### src/rtl/tuner_config_sequencer_pkg.sv
`default_nettype none
// ============================================================================
// Package     : tuner_cfg_pkg
// Description : Shared types and constants for the FM tuner configuration
//               sequencer: FSM states, the 16-bit register word type, the
//               power-up init ROM and the helpers that format tune and
//               volume words.
// Revision    : 1.0 - initial release
// ============================================================================
package tuner_cfg_pkg;

  typedef enum logic [1:0] {
    S_IDLE  = 2'd0,
    S_ISSUE = 2'd1,
    S_WAIT  = 2'd2,
    S_GAP   = 2'd3
  } state_t;

  typedef logic [15:0] word_t;

  localparam int INIT_DEPTH = 16;

  // Power-up register image; only the first N_INIT entries are replayed.
  localparam word_t INIT_TABLE [INIT_DEPTH] = '{
    16'h0002, 16'hC001, 16'h0000, 16'h888F,
    16'h0000, 16'h0000, 16'h0000, 16'h0000,
    16'h0000, 16'h0000, 16'h0000, 16'h0000,
    16'h0000, 16'h0000, 16'h0000, 16'h0000
  };

  // Bit that enables tuning in the tune word; the channel sits above it.
  localparam int          TUNE_EN    = 5;
  localparam logic [11:0] VOL_PREFIX = 12'h888;

  function automatic word_t tune_word(input logic [9:0] ch);
    word_t w;
    w          = '0;
    w[15:6]    = ch;
    w[TUNE_EN] = 1'b1;
    return w;
  endfunction

  function automatic word_t vol_word(input logic [3:0] v);
    return {VOL_PREFIX, v};
  endfunction

endpackage
`default_nettype wire

### src/rtl/tuner_config_sequencer_if.sv
`default_nettype none
// ============================================================================
// Interface   : tuner_config_sequencer_if
// Description : Request/ack bundle between the sequencer and the write-only
//               I2C controller. The sequencer is the master.
// Revision    : 1.0 - initial release
// ============================================================================
interface tuner_config_sequencer_if;

  logic [6:0]           i2c_addr;
  tuner_cfg_pkg::word_t i2c_wdata;
  logic                 i2c_req;
  logic                 i2c_ack;

  modport master (
    output i2c_addr,
    output i2c_wdata,
    output i2c_req,
    input  i2c_ack
  );

  modport slave (
    input  i2c_addr,
    input  i2c_wdata,
    input  i2c_req,
    output i2c_ack
  );

endinterface
`default_nettype wire

### src/rtl/tuner_config_sequencer.sv
`default_nettype none
// ============================================================================
// Module      : tuner_config_sequencer
// Description : Replays the tuner init table after reset, then issues tune
//               and volume register writes on demand. Requests coalesce
//               (latest value wins) and are served init > tune > volume.
//               Each write waits for the controller ack (or a timeout) and
//               then holds off for a fixed idle gap.
// Revision    : 1.0 - initial release
// ============================================================================
module tuner_config_sequencer
  import tuner_cfg_pkg::*;
#(
  parameter logic [6:0] DEV_ADDR = 7'h11,
  parameter int         N_INIT   = 4,
  parameter int         TIMEOUT  = 4096,
  parameter int         GAP      = 64
) (
  input  logic                             clk,
  input  logic                             reset,
  input  logic [9:0]                       chan,
  input  logic                             chan_valid,
  input  logic [3:0]                       vol,
  input  logic                             vol_valid,
  tuner_config_sequencer_if.master         bus,
  output logic                             busy,
  output logic                             init_done,
  output logic                             err
);

  localparam int                TMR_W    = $clog2(TIMEOUT);
  localparam int                GAP_W    = $clog2(GAP) + 1;
  localparam logic [TMR_W-1:0]  TMR_LOAD = TMR_W'(TIMEOUT - 1);
  localparam logic [GAP_W-1:0]  GAP_LOAD = GAP_W'(GAP - 1);
  localparam logic [3:0]        IDX_LAST = 4'(N_INIT - 1);

  state_t           state_q,     state_d;
  logic [3:0]       idx_q,       idx_d;
  logic             pend_tune_q, pend_tune_d;
  logic             pend_vol_q,  pend_vol_d;
  logic [9:0]       chan_q,      chan_d;
  logic [3:0]       vol_q,       vol_d;
  word_t            wdata_q,     wdata_d;
  logic             req_q,       req_d;
  logic             busy_q,      busy_d;
  logic             init_done_q, init_done_d;
  logic             err_q,       err_d;
  logic [TMR_W-1:0] tmr_q,       tmr_d;
  logic [GAP_W-1:0] gap_q,       gap_d;

  logic             launch;
  logic             clr_tune;
  logic             clr_vol;
  word_t            sel_word;

  assign bus.i2c_addr  = DEV_ADDR;
  assign bus.i2c_wdata = wdata_q;
  assign bus.i2c_req   = req_q;
  assign busy          = busy_q;
  assign init_done     = init_done_q;
  assign err           = err_q;

  // Next-state logic: word selection, launch, ack/timeout wait and gap timing,
  // plus request capture which runs regardless of the FSM state.
  always_comb begin
    state_d     = state_q;
    idx_d       = idx_q;
    pend_tune_d = pend_tune_q;
    pend_vol_d  = pend_vol_q;
    chan_d      = chan_q;
    vol_d       = vol_q;
    wdata_d     = wdata_q;
    req_d       = 1'b0;
    busy_d      = busy_q;
    init_done_d = init_done_q;
    err_d       = err_q;
    tmr_d       = tmr_q;
    gap_d       = gap_q;
    launch      = 1'b0;
    clr_tune    = 1'b0;
    clr_vol     = 1'b0;
    sel_word    = '0;

    case (state_q)
      S_IDLE: begin
        if (!init_done_q) begin
          sel_word = INIT_TABLE[idx_q];
          launch   = 1'b1;
        end else if (pend_tune_q) begin
          sel_word = tune_word(chan_q);
          launch   = 1'b1;
          clr_tune = 1'b1;
        end else if (pend_vol_q) begin
          sel_word = vol_word(vol_q);
          launch   = 1'b1;
          clr_vol  = 1'b1;
        end
        if (launch) begin
          state_d = S_ISSUE;
          wdata_d = sel_word;
          req_d   = 1'b1;
          busy_d  = 1'b1;
        end
      end
      S_ISSUE: begin
        state_d = S_WAIT;
        tmr_d   = TMR_LOAD;
      end
      S_WAIT: begin
        if (bus.i2c_ack) begin
          state_d = S_GAP;
          gap_d   = GAP_LOAD;
        end else if (tmr_q == '0) begin
          // No retry: a timed-out word still counts as written.
          err_d   = 1'b1;
          state_d = S_GAP;
          gap_d   = GAP_LOAD;
        end else begin
          tmr_d = tmr_q - TMR_W'(1);
        end
      end
      S_GAP: begin
        if (gap_q == '0) begin
          state_d = S_IDLE;
          busy_d  = 1'b0;
          // While init is pending every transaction is an init word.
          if (!init_done_q) begin
            if (idx_q == IDX_LAST) begin
              init_done_d = 1'b1;
            end else begin
              idx_d = idx_q + 4'd1;
            end
          end
        end else begin
          gap_d = gap_q - GAP_W'(1);
        end
      end
      default: begin
        state_d = S_IDLE;
      end
    endcase

    // A valid arriving in the launch cycle wins over the clear, so the newer
    // value goes out in a later transaction.
    if (clr_tune) begin
      pend_tune_d = 1'b0;
    end
    if (chan_valid) begin
      pend_tune_d = 1'b1;
      chan_d      = chan;
    end
    if (clr_vol) begin
      pend_vol_d = 1'b0;
    end
    if (vol_valid) begin
      pend_vol_d = 1'b1;
      vol_d      = vol;
    end
  end

  // State and datapath registers with asynchronous reset.
  always_ff @(posedge clk or posedge reset) begin
    if (reset) begin
      state_q     <= S_IDLE;
      idx_q       <= '0;
      pend_tune_q <= 1'b0;
      pend_vol_q  <= 1'b0;
      chan_q      <= '0;
      vol_q       <= '0;
      wdata_q     <= '0;
      req_q       <= 1'b0;
      busy_q      <= 1'b0;
      init_done_q <= 1'b0;
      err_q       <= 1'b0;
      tmr_q       <= '0;
      gap_q       <= '0;
    end else begin
      state_q     <= state_d;
      idx_q       <= idx_d;
      pend_tune_q <= pend_tune_d;
      pend_vol_q  <= pend_vol_d;
      chan_q      <= chan_d;
      vol_q       <= vol_d;
      wdata_q     <= wdata_d;
      req_q       <= req_d;
      busy_q      <= busy_d;
      init_done_q <= init_done_d;
      err_q       <= err_d;
      tmr_q       <= tmr_d;
      gap_q       <= gap_d;
    end
  end

endmodule
`default_nettype wire

### src/flat_wrapper.sv
// flat-port wrapper written by rule: the top's interface ports become plain ports
module tuner_config_sequencer_flat import tuner_cfg_pkg::*;
#(
  parameter logic [6:0] DEV_ADDR = 7'h11,
  parameter int         N_INIT   = 4,
  parameter int         TIMEOUT  = 4096,
  parameter int         GAP      = 64
)
  (clk, reset, chan, chan_valid, vol, vol_valid, busy, init_done, err, bus_i2c_addr, bus_i2c_wdata, bus_i2c_req, bus_i2c_ack);
  tuner_config_sequencer_if bus_i ();
  input  logic clk;
  input  logic reset;
  input  logic [9:0] chan;
  input  logic chan_valid;
  input  logic [3:0] vol;
  input  logic vol_valid;
  output logic busy;
  output logic init_done;
  output logic err;
  output wire logic [$bits(bus_i.i2c_addr)-1:0] bus_i2c_addr;
  output wire logic [$bits(bus_i.i2c_wdata)-1:0] bus_i2c_wdata;
  output wire logic [$bits(bus_i.i2c_req)-1:0] bus_i2c_req;
  input wire logic [$bits(bus_i.i2c_ack)-1:0] bus_i2c_ack;
  assign bus_i2c_addr = bus_i.i2c_addr;
  assign bus_i2c_wdata = bus_i.i2c_wdata;
  assign bus_i2c_req = bus_i.i2c_req;
  assign bus_i.i2c_ack = bus_i2c_ack;
  tuner_config_sequencer #(.DEV_ADDR(DEV_ADDR), .N_INIT(N_INIT), .TIMEOUT(TIMEOUT), .GAP(GAP)) u_core (.clk(clk), .reset(reset), .chan(chan), .chan_valid(chan_valid), .vol(vol), .vol_valid(vol_valid), .bus(bus_i), .busy(busy), .init_done(init_done), .err(err));
endmodule
### config.mk
export PLATFORM = ihp-sg13g2
export DESIGN_NAME = tuner_config_sequencer_flat
export DESIGN_NICKNAME = d
export VERILOG_FILES = /design/src/rtl/tuner_config_sequencer_pkg.sv /design/src/rtl/tuner_config_sequencer_if.sv /design/src/rtl/tuner_config_sequencer.sv /design/src/flat_wrapper.sv
export SDC_FILE = /design/constraint.sdc
export NUM_CORES = 1
export LEC_CHECK = 0
export CAP_MARGIN = 10
export CORE_UTILIZATION = 55
export CTS_BUF_LIST = sg13g2_buf_8
export CTS_CLUSTER_SIZE = 5
export DETAILED_ROUTE_END_ITERATION = 8
export DONT_BUFFER_PORTS = 1
export PLACE_DENSITY = 0.85
export SLEW_MARGIN = 20
export SYNTH_ARGS = -nofsm -noshare
export SYNTH_HDL_FRONTEND = slang
export SYNTH_SLANG_ARGS = --single-unit
### constraint.sdc
create_clock -name clk -period 1.8 [get_ports clk]
set_input_delay 0.09 -clock clk [delete_from_list [all_inputs] [get_ports clk]]
set_output_delay 0.09 -clock clk [all_outputs]
set_load 0.03 [all_outputs]
# Word level (Yosys, flattened, before mapping)
# Memories as Yosys holds them, arrays and structs flattened.
# Cells that the tools add are included.
# classes
addsub	3
div	0
multipliers	0
n_shift	0
order_cmp	1
bitwise	4
mux	38
reduce_logical	16
n_eq_ne	10
# op_table
cell	count
16-bit two-way mux	5
12-bit two-way mux	2
12-bit one-hot mux with 2 select lines	1
7-bit two-way mux	3
1-bit two-way mux	20
3-bit AND reduction	5
7-bit one-hot mux with 2 select lines	1
12-bit logical NOT	1
12-bit by 1-bit subtractor with 12-bit output, second input constant	1
2-bit nonzero test	5
2-bit two-way mux	4
2-bit one-hot mux with 4 select lines	1
7-bit logical NOT	1
7-bit by 1-bit subtractor with 7-bit output, second input constant	1
2-bit != test, second input constant	3
5-bit greater-or-equal comparator, second input constant	1
4-bit NOT with 5-bit output	1
4-bit by 1-bit adder with 4-bit output, second input constant	1
2-bit == test, second input constant	2
4-bit by 2-bit == test with 1-bit output, second input constant	1
2-bit by 1-bit != test with 1-bit output, second input constant	2
2-bit AND reduction	2
4-bit AND reduction	1
3-bit by 2-bit != test with 1-bit output, second input constant	1
other kinds (4)	6
# totals
in_bits	19
out_inout_bits	27
mem_bits_ro	256
n_memories	1
latchBits	0
reg_bits	61
ram_bits	0
elab_cells	86
# memory_table
name	words	width	read_ports	rd_ports_with_merged_regs	write_ports	line	source
(name not given)	16	16	1	0	0	tuner_config_sequencer.sv:87	sel_word = INIT_TABLE[idx_q];

# Logic depth before layout (Yosys ltp)
# Gate-level depths: netlist of run 1.
# logic_depth
ltp_word	6
depth_mapped	7
depth_no_buf	4

# Worst setup path before layout of run 1
# OpenSTA, ideal clock, no wires.
# synth_timing
path_type	register to register
startpoint	reg u_core.tmr_q[4]
endpoint	reg u_core.gap_q[1]
t_arrival_ns	1.124
period_less_slack_ns	1.242
setup_slack_ns	0.558
stages_incl_launch_ff	6
path_buffers	1
setup_ns	0.118
t_required_ns	1.682
cell_sequence	dfrbpq_1 > or4_1 > buf_4 > or4_1 > a221oi_1 > a21o_1
# synth_via
elab_chain_len	3
# synth_rtl
element	line	source
start: declaration	tuner_config_sequencer.sv:48	logic [TMR_W-1:0] tmr_q, tmr_d;
start signal: assignment	tuner_config_sequencer.sv:189	tmr_q <= tmr_d;
12-bit logical NOT	tuner_config_sequencer.sv:113	end else if (tmr_q == '0) begin
3-bit by 2-bit != test with 1-bit output (no line)	--	
3-bit AND reduction (no line)	--	
end signal: assignment	tuner_config_sequencer.sv:190	gap_q <= gap_d;
end: declaration	tuner_config_sequencer.sv:49	logic [GAP_W-1:0] gap_q, gap_d;
# No other way between the ends.
# A chain may end at the register's enable or synchronous reset.

# Worst setup path in the final report of run 1
# layout_timing
startpoint	reg u_core.tmr_q[4]
endpoint	reg u_core.gap_q[3]
# The elaborated chain is that of the path after synthesis.

==> results.cfg, run 1 <==
[status]
status = complete, but fails checks
failed_checks = max-fanout violations

[die]
ios = 46
floorplan.initialDensity_pct = 57.1
core_region_area_um2 = 9160
dieHeight_um = 133
placementRows = 25
tap_cells = 0
die_w_um = 133
fp.dieArea_um2 = 17600

[clock_tree]
tritoncts.num_buffers = 17
worst_skew_pair.late_latency_ps = 220
cts.root.buffer_cell = buf_8
cts_hold_buffers = 14
clock_path_buffers = 2
clkSinkCount = 60
clock_tree_from_tritoncts = built
register_clock_pin_slew_on_the_reported_worst_setup_and_hold_paths_ps = 30
cts_resized = 0
htree_num_levels = 4
postCtsSetupBuffers = 0

[placement]
place.port_buffers = 0
hpwl_um = 6540
detailed_place.area_um2 = 5210
place_congestion = 0.509

[routing]
route.final.wire_length_um = 9010
antenna_violating_nets_post_route = 0
wl_metal4_um = 344
routed_wire_length_per_instance_um = 27.2
drc = 0
route.vias.total = 2232
dr_wl_metal3_um = 3800
routed_metal2_length_um = 4870
detail_route.first_pass.iterations = 4
drt_first_iter_violations = 173
drt-vias-per-instance = 6.72

[final_layout]
diodes = 0
n_fill_cell = 408
finish.net_count = 349
syn2layout_area_growth_pct = 13.0
finish.instance_area_um2 = 5910
final_layout_size_suffix_gt1_share_pct = 6.93

[worst_hold_path]
timing.hold.worst.class = input port to flop

[job]
maxCapViolations = 0

[critical_path]
crit_path_cell_trace = or4_1 > or4_1 > a221oi_1 > a21o_1
max_stage_delay_ps = 310
cpMostUsedCell = or4_1
timing.critical_path.arrival_ps = 1490
end_kind = flop
critPathKind = flop to flop
timing.critical_path.buf_inv = 0
cp.required_ps = 1900
crit_path_max_fanout = 8
timing.critical_path.from_type = flop
critical_path.top_delay_family = simple AND/OR/NAND/NOR gates
slowest_stage = or4_1

[grt]
grt_antenna_before_repair = 0
grt_first_pass_wirelength_um = 14500
gr-usage-all-layers_pct = 7.44
overflow = 0
maximum_number_of_pins_on_one_net_before_global_route_repair = 17
grt_pass1_vias = 2238

[yosys]
postSynth.topFlopCell = dfrbpq_1
ys_ff_latch = 60
synth_area_um2 = 5230
synth.avg_cell_area_um2 = 18.0
syn_inst = 291
yosysSeqAreaShare_pct = 56.2
yosys.cell_types.count = 32
synth_top_area_share_pct = 56.2
synth.top_cells.by_count = dfrbpq_1 (60), inv_1 (31)
yosysWarnings = 1
netlist_top_cells_area = dfrbpq_1 (56%), mux2_1 (5.9%), inv_1 (3.2%)
synth.largest_area_cell = dfrbpq_1
synth.most_common_cell = dfrbpq_1

[timing]
post-route-min-period_ps = 1390
finalCritPeriodShare_pct = 77.3
fin_skew_ps = 2.20
clock.fmax_mhz = 719
grt_setup_unrepaired = false
slew_headroom_pct = 84.0
report.final.hold_viol_count = 0
final-setup-viol-count = 0
totalNegativeSetupSlack_ps = 0
tightestPinTransition_ps = 400
worst_hold_slack_ps = 15.0
fanout_violations = 1
slew_viol_final = 0

[power_and_ir_drop]
cellLeakagePower_nw = 248
worst_ir_drop_vdd_v = 0.00577
power-per-cell-area_nw_per_um2 = 649
## where the power goes
group          internal, mW  switching, mW
clock network         0.691          0.366
logic                 0.221          0.307
registers              2.07          0.184
total                  2.98          0.858
## placed cells by master (no fill, tap or decap), types with 7 or more instances in the layout
master,n
dfrbpq_1,60
inv_1,35
o21ai_1,18
nor2_1,18
nor3_1,18
nand2_1,18
buf_1,18
mux2_1,17
buf_8,17
dlygate4sd3_1,17
a22oi_1,14
a221oi_1,10
a21o_1,8
and2_1,7
a21oi_1,7
## layer usage
| layer | GRT usage, % | up-vias | share of wire (%) |
|---|---|---|---|
| Metal5 | 0 | - | 0 |
| Metal4 | 0.215 | 0 | 3.8 |
| Metal3 | 10.9 | 67 | 42 |
| Metal2 | 19.8 | 1028 | 54 |
| Metal1 | - | 1137 | - |
## flip-flops by register name, indices dropped and copies added (netlist names)
register	count
u_core.init_done	1
u_core.busy	1
u_core.vol_q	4
u_core.bus.i2c_wdata	15
u_core.tmr_q	12
u_core.chan_q	10
u_core.gap_q	7
u_core.pend_tune_q	1
u_core.pend_vol_q	1
u_core.state_q	2
u_core.bus.i2c_req	1
u_core.err	1
u_core.idx_q	4
## path summary, 6_finish.rpt
path,start,slack [ps],to,cells after the start
worst max-delay path,u_core.tmr_q[4],410,u_core.gap_q[3],4
worst min-delay path,chan[1],10,u_core.chan_q[1],1
worst max register to register,u_core.tmr_q[4],410,u_core.gap_q[3],4
worst min register to register,u_core.chan_q[5],290,u_core.bus.i2c_wdata[11],2
max in group asynchronous,reset,1110,u_core.bus.i2c_wdata[0],3
min in group asynchronous,reset,190,u_core.tmr_q[3],1
## per-stage QoR
step                total power [mW]  utilization, %  std cells  setup slack [ps]
floorplan                       2.66               -        297               450
global placement                2.74            56.9        294               475
detailed placement              2.76            56.9        294               423
CTS                             3.85            64.0        329               411
global route                    4.00            64.5        332               300
finish                          3.84            64.5        332               409
## logic make-up (layout without fill, tap and decap cells)
family	Yosys count	in the layout	synth area share [%]
AOI/OAI and AO/OA	58	58	12.2
xor gates and xnor gates	2	2	0.555
buffers and inverters	52	87	6.91
DFF	60	60	56.2
muxes	17	17	5.90
other	2	8	0.278
and+or+nand+nor	100	100	17.9
## final cells by class
cell class / instances / area [um^2] / share of cell area [%]
inverters: 31 / 169 / 2.85
multi-input cells: 177 / 1910 / 32.4
tie cells: 8 / 58.1 / 0.982
flip-flops and latches: 60 / 2940 / 49.7
clock inverters: 4 / 21.8 / 0.368
repair buffers: 35 / 408 / 6.91
clock buffers: 17 / 401 / 6.78
(Power assumes the default switching activity.)
==> inputs of run 2 (changes only) <==
==> constraint.sdc (replaced) <==
create_clock -name clk -period 1.4 [get_ports clk]
set_input_delay 0.07 -clock clk [delete_from_list [all_inputs] [get_ports clk]]
set_output_delay 0.07 -clock clk [all_outputs]
set_load 0.03 [all_outputs]
==> run 2 against run 1 <==
  * The run still ends with max-fanout violations unresolved
  * Sequential cell count unchanged
  * Register-to-register slack worse by 270 ps
  * Clock skew up 5.3 ps
  * Largest cell class unchanged
==> results.cfg, run 2 (same netlist as run 1, synthesis figures left out) <==
[critical_path]
ff2ff_setup_slack_ps = 140
end_kind = flop
timing.critical_path.buf_inv = 1
crit_path_max_fanout = 6
crit_path_cell_trace = or4_1 > or4_1 > buf_1 > and2_1 > a221oi_1
timing.critical_path.arrival_ps = 1340
max_stage_delay_ps = 290
timing.critical_path.from_type = flop
slowest_stage = or4_1
cp.required_ps = 1470
critical_path.top_delay_family = simple AND/OR/NAND/NOR gates
cpMostUsedCell = or4_1
critPathKind = flop to flop

[final_layout]
final_layout_size_suffix_gt1_share_pct = 7.65
finish.net_count = 357
syn2layout_area_growth_pct = 14.3
final_util_pct = 65.2
max_ffs_per_register = 15
diodes = 0
mostFrequentLayoutCells = dfrbpq_1 (60), inv_1 (35), buf_1 (23)
mostFrequentLayoutCell = dfrbpq_1
finish.instance_area_um2 = 5970

[routing]
wl_metal4_um = 370
detail_route.first_pass.iterations = 4
route.final.wire_length_um = 9100
routed_wire_length_per_instance_um = 26.8
drc = 0
route.vias.total = 2282
routed_metal2_length_um = 4800
antenna_violating_nets_post_route = 0
dr_wl_metal3_um = 3910
drt_first_iter_violations = 185
drt-vias-per-instance = 6.71

[power_and_ir_drop]
cellLeakagePower_nw = 242
power-per-cell-area_nw_per_um2 = 832
pwr-share-clk_pct = 27.3
intPower_mw = 3.84
p_seq_share_pct = 58.5
worst_ir_drop_vdd_v = 0.00933
switching_share_pct = 22.6
power_total_mw = 4.97
p_switching_mw = 1.13
gate_power_share_pct = 14.2

[placement]
detailed_place.area_um2 = 5270
place.port_buffers = 0
place_congestion = 0.501
hpwl_um = 6540

[clock_tree]
cts_resized = 0
register_clock_pin_slew_on_the_reported_worst_setup_and_hold_paths_ps = 30
postCtsSetupBuffers = 0
clock_tree_from_tritoncts = built
cts.root.buffer_cell = buf_8
clkSinkCount = 60
clock_path_buffers = 2
worst_skew_pair.late_latency_ps = 220
tritoncts.num_buffers = 17
cts_hold_buffers = 17
htree_num_levels = 4

[status]
failed_checks = max-fanout violations
status = complete, but fails checks

[timing]
grt_setup_unrepaired = false
finalCritPeriodShare_pct = 90.3
post-route-min-period_ps = 1260
report.final.hold_viol_count = 0
totalNegativeSetupSlack_ps = 0
fanout_violations = 1
final-setup-viol-count = 0
fin_skew_ps = 7.45
clock.fmax_mhz = 791
tightestPinTransition_ps = 402
slew_headroom_pct = 84.0
slew_viol_final = 0

[job]
maxCapViolations = 0

[grt]
maximum_number_of_pins_on_one_net_before_global_route_repair = 17
grt_antenna_before_repair = 0
grt_pass1_vias = 2315
gr-usage-all-layers_pct = 7.63
overflow = 0
grt_first_pass_wirelength_um = 15100

[die]
die_w_um = 133
dieHeight_um = 133
tap_cells = 0
ios = 46
core_region_area_um2 = 9160
placementRows = 25
fp.dieArea_um2 = 17600
floorplan.initialDensity_pct = 57.1

[worst_hold_path]
timing.hold.worst.class = input port to flop
## run 2: cell count changes in the layout (fill, tap and decap cells not counted), sizes merged
cell and delta:
buf +8
## run 2: area by class of cell
cell class / instances / area, um^2
fillers: 426 / 3190
tie cells: 8 / 58.1
clock inverters: 4 / 21.8
flip-flops and latches: 60 / 2940
repair buffers: 43 / 472
clock buffers: 17 / 401
inverters: 31 / 169
multi-input cells: 177 / 1910
## run 2: worst min-delay path, delay by kind of cell
| kind | cells | cell delay, ps |
|---|---|---|
| simple gates | 3 | 200 |
## run 2: path summary, 6_finish.rpt
path	start	to	depth (start not counted)
worst max-delay path	u_core.tmr_q[0]	u_core.tmr_q[8]	5
worst min-delay path	bus_i2c_ack	u_core.tmr_q[3]	3
worst max register to register	u_core.tmr_q[0]	u_core.tmr_q[8]	5
worst min register to register	u_core.vol_q[2]	u_core.bus.i2c_wdata[2]	2
max in group asynchronous	reset	u_core.bus.i2c_wdata[0]	3
min in group asynchronous	reset	u_core.gap_q[2]	1
## run 2: layer usage
layer	global-route usage (%)	part of all wire, %	vias up
Metal1	-	-	1150
Metal2	20.0	53	1049
Metal3	11.4	43	81
Metal4	0.135	4.1	2
Metal5	0.0616	0.26	-
## run 2: stage by stage
stage / setup slack (ps) / hold WS [ps] / cells
floorplan: 69.5 / 167 / 297
global placement: 199 / 171 / 301
detailed placement: 132 / 173 / 301
CTS: 145 / 90.6 / 339
global route: 36.7 / 106 / 340
finish: 136 / 90.3 / 340
## run 2: power groups by stage
stage,Combinational (mW),Clock (mW),Sequential [mW]
2_1_floorplan,0.554,0,2.86
3_3_place_gp,0.631,0,2.91
3_5_place_dp,0.651,0,2.92
4_1_cts,0.697,1.37,2.91
5_1_grt,0.800,1.45,2.94
6_report,0.706,1.36,2.91
==> inputs of run 3 (changes only) <==
--- a/config.mk
+++ b/config.mk
@@ -12,6 +12,7 @@
 export DETAILED_ROUTE_END_ITERATION = 8
 export DONT_BUFFER_PORTS = 1
 export PLACE_DENSITY = 0.85
+export RECOVER_POWER = 25
 export SLEW_MARGIN = 20
 export SYNTH_ARGS = -nofsm -noshare
 export SYNTH_HDL_FRONTEND = slang
==> run 3 against run 2 <==
  * The flow still finishes with violations (max-fanout violations)
  * Worst setup slack lost 1.3 ps
  * Sequential power is essentially flat
  * Die area is the same
  * Clock skew is essentially flat
  * Non-clock buffer count is the same
  * Critical path type unchanged
  * Critical endpoint unchanged
  * Largest cell class unchanged
  * Largest power group unchanged
==> results.cfg, run 3 (same netlist as run 1, synthesis figures left out) <==
[critical_path]
end_kind = flop
critical_path.top_delay_family = simple AND/OR/NAND/NOR gates
crit_path_cell_trace = or4_1 > or4_1 > buf_1 > and2_1 > a221oi_1
crit_path_max_fanout = 6
cpMostUsedCell = or4_1
critPathKind = flop to flop
timing.critical_path.from_type = flop
timing.critical_path.arrival_ps = 1340
max_stage_delay_ps = 290
timing.critical_path.buf_inv = 1
slowest_stage = or4_1
cp.required_ps = 1470

[grt]
gr-usage-all-layers_pct = 7.63
overflow = 0
grt_pass1_vias = 2315
maximum_number_of_pins_on_one_net_before_global_route_repair = 17
grt_antenna_before_repair = 0
grt_first_pass_wirelength_um = 15100

[routing]
drt-vias-per-instance = 6.74
topRoutingLayerUsed = Metal5
routed_wire_length_per_instance_um = 26.8
route.final.wire_length_um = 9100
dr_wl_metal3_um = 3910
drt_first_iter_violations = 185
antenna_violating_nets_post_route = 0
drc = 0
routed_metal2_length_um = 4810
wl_metal4_um = 349
route.vias.total = 2292
detail_route.first_pass.iterations = 4

[die]
core_region_area_um2 = 9160
tap_cells = 0
ios = 46
fp.dieArea_um2 = 17600
die_w_um = 133
dieHeight_um = 133
placementRows = 25
floorplan.initialDensity_pct = 57.1

[timing]
fin_skew_ps = 7.26
final-setup-viol-count = 0
slew_headroom_pct = 83.9
post-route-min-period_ps = 1270
report.final.hold_viol_count = 0
tightestPinTransition_ps = 403
grt_setup_unrepaired = false
clock.fmax_mhz = 790
finalCritPeriodShare_pct = 90.4
slew_viol_final = 0
totalNegativeSetupSlack_ps = 0
fanout_violations = 1

[power_and_ir_drop]
pwr-share-clk_pct = 27.3
power_total_mw = 4.97
cellLeakagePower_nw = 241
intPower_mw = 3.84
worst_ir_drop_vdd_v = 0.00933
p_switching_mw = 1.13
p_seq_share_pct = 58.4
switching_share_pct = 22.7
power-per-cell-area_nw_per_um2 = 833
gate_power_share_pct = 14.3

[final_layout]
finish.net_count = 357
final-instance-count-excl-fill = 340
syn2layout_area_growth_pct = 14.2
finish.instance_area_um2 = 5970
mostFrequentLayoutCell = dfrbpq_1
final_util_pct = 65.1
max_ffs_per_register = 15
mostFrequentLayoutCells = dfrbpq_1 (60), inv_1 (35), buf_1 (26)
diodes = 0
final_layout_size_suffix_gt1_share_pct = 6.76

[clock_tree]
cts_hold_buffers = 17
clkSinkCount = 60
clock_tree_from_tritoncts = built
register_clock_pin_slew_on_the_reported_worst_setup_and_hold_paths_ps = 30
htree_num_levels = 4
postCtsSetupBuffers = 0
cts.root.buffer_cell = buf_8
cts_resized = 0
worst_skew_pair.late_latency_ps = 220
tritoncts.num_buffers = 17
clock_path_buffers = 2

[placement]
place.port_buffers = 0
hpwl_um = 6540
detailed_place.area_um2 = 5270
placedCellCount = 301
place_congestion = 0.501

[worst_hold_path]
timing.hold.worst.class = input port to flop

[status]
failed_checks = max-fanout violations
status = complete, but fails checks

[job]
maxCapViolations = 0
-- run 3: changes by cell type in the layout (fill, tap and decap cells not counted) --
| cell | before | now |
|---|---|---|
| buf_1 | 23 | 26 |
| buf_2 | 3 | 0 |
-- run 3: worst register-to-register path, stage delays in order, from the launching register on --
cell      delay [ps]
dfrbpq_1         220
or4_1            290
or4_1            200
buf_1            110
and2_1           140
a221oi_1         160
-- run 3: per-stage QoR --
stage	hold WS, ps	setup WS [ps]
CTS	90.6	145
detailed placement	173	132
floorplan	167	69.5
finish	90.5	135
global route	106	36.7
global placement	171	199
-- run 3: final cells by class --
type / count / area [um^2]
tie: 8 / 58.1
multi-input combinational: 177 / 1910
timing repair buffer: 43 / 466
clock inverter: 4 / 21.8
clock buffer: 17 / 401
inverter: 31 / 169
fill: 429 / 3190
sequential: 60 / 2940
-- run 3: path summary, 6_finish.rpt --
check	from	to	slack, ps	cells past startpoint
max reg2reg	u_core.tmr_q[0]	u_core.tmr_q[8]	130	5
min in group asynchronous	reset	u_core.gap_q[2]	150	1
min	bus_i2c_ack	u_core.tmr_q[3]	90	3
max	u_core.tmr_q[0]	u_core.tmr_q[8]	130	5
max in group asynchronous	reset	u_core.bus.i2c_wdata[0]	720	3
min reg2reg	u_core.vol_q[2]	u_core.bus.i2c_wdata[2]	290	2
-- run 3: power by group through the flow --
stage / combinational [mW] / clock [mW] / sequential, mW
after floorplan: 0.554 / 0 / 2.86
after global placement: 0.631 / 0 / 2.91
after detailed placement: 0.651 / 0 / 2.92
after CTS: 0.697 / 1.37 / 2.91
after global routing: 0.799 / 1.45 / 2.94
final: 0.709 / 1.36 / 2.90
-- run 3: layer usage --
metal / vias to the layer above / GRT usage, %
Metal5: - / 0.0616
Metal4: 2 / 0.135
Metal3: 82 / 11.4
Metal2: 1056 / 20.0
Metal1: 1152 / -
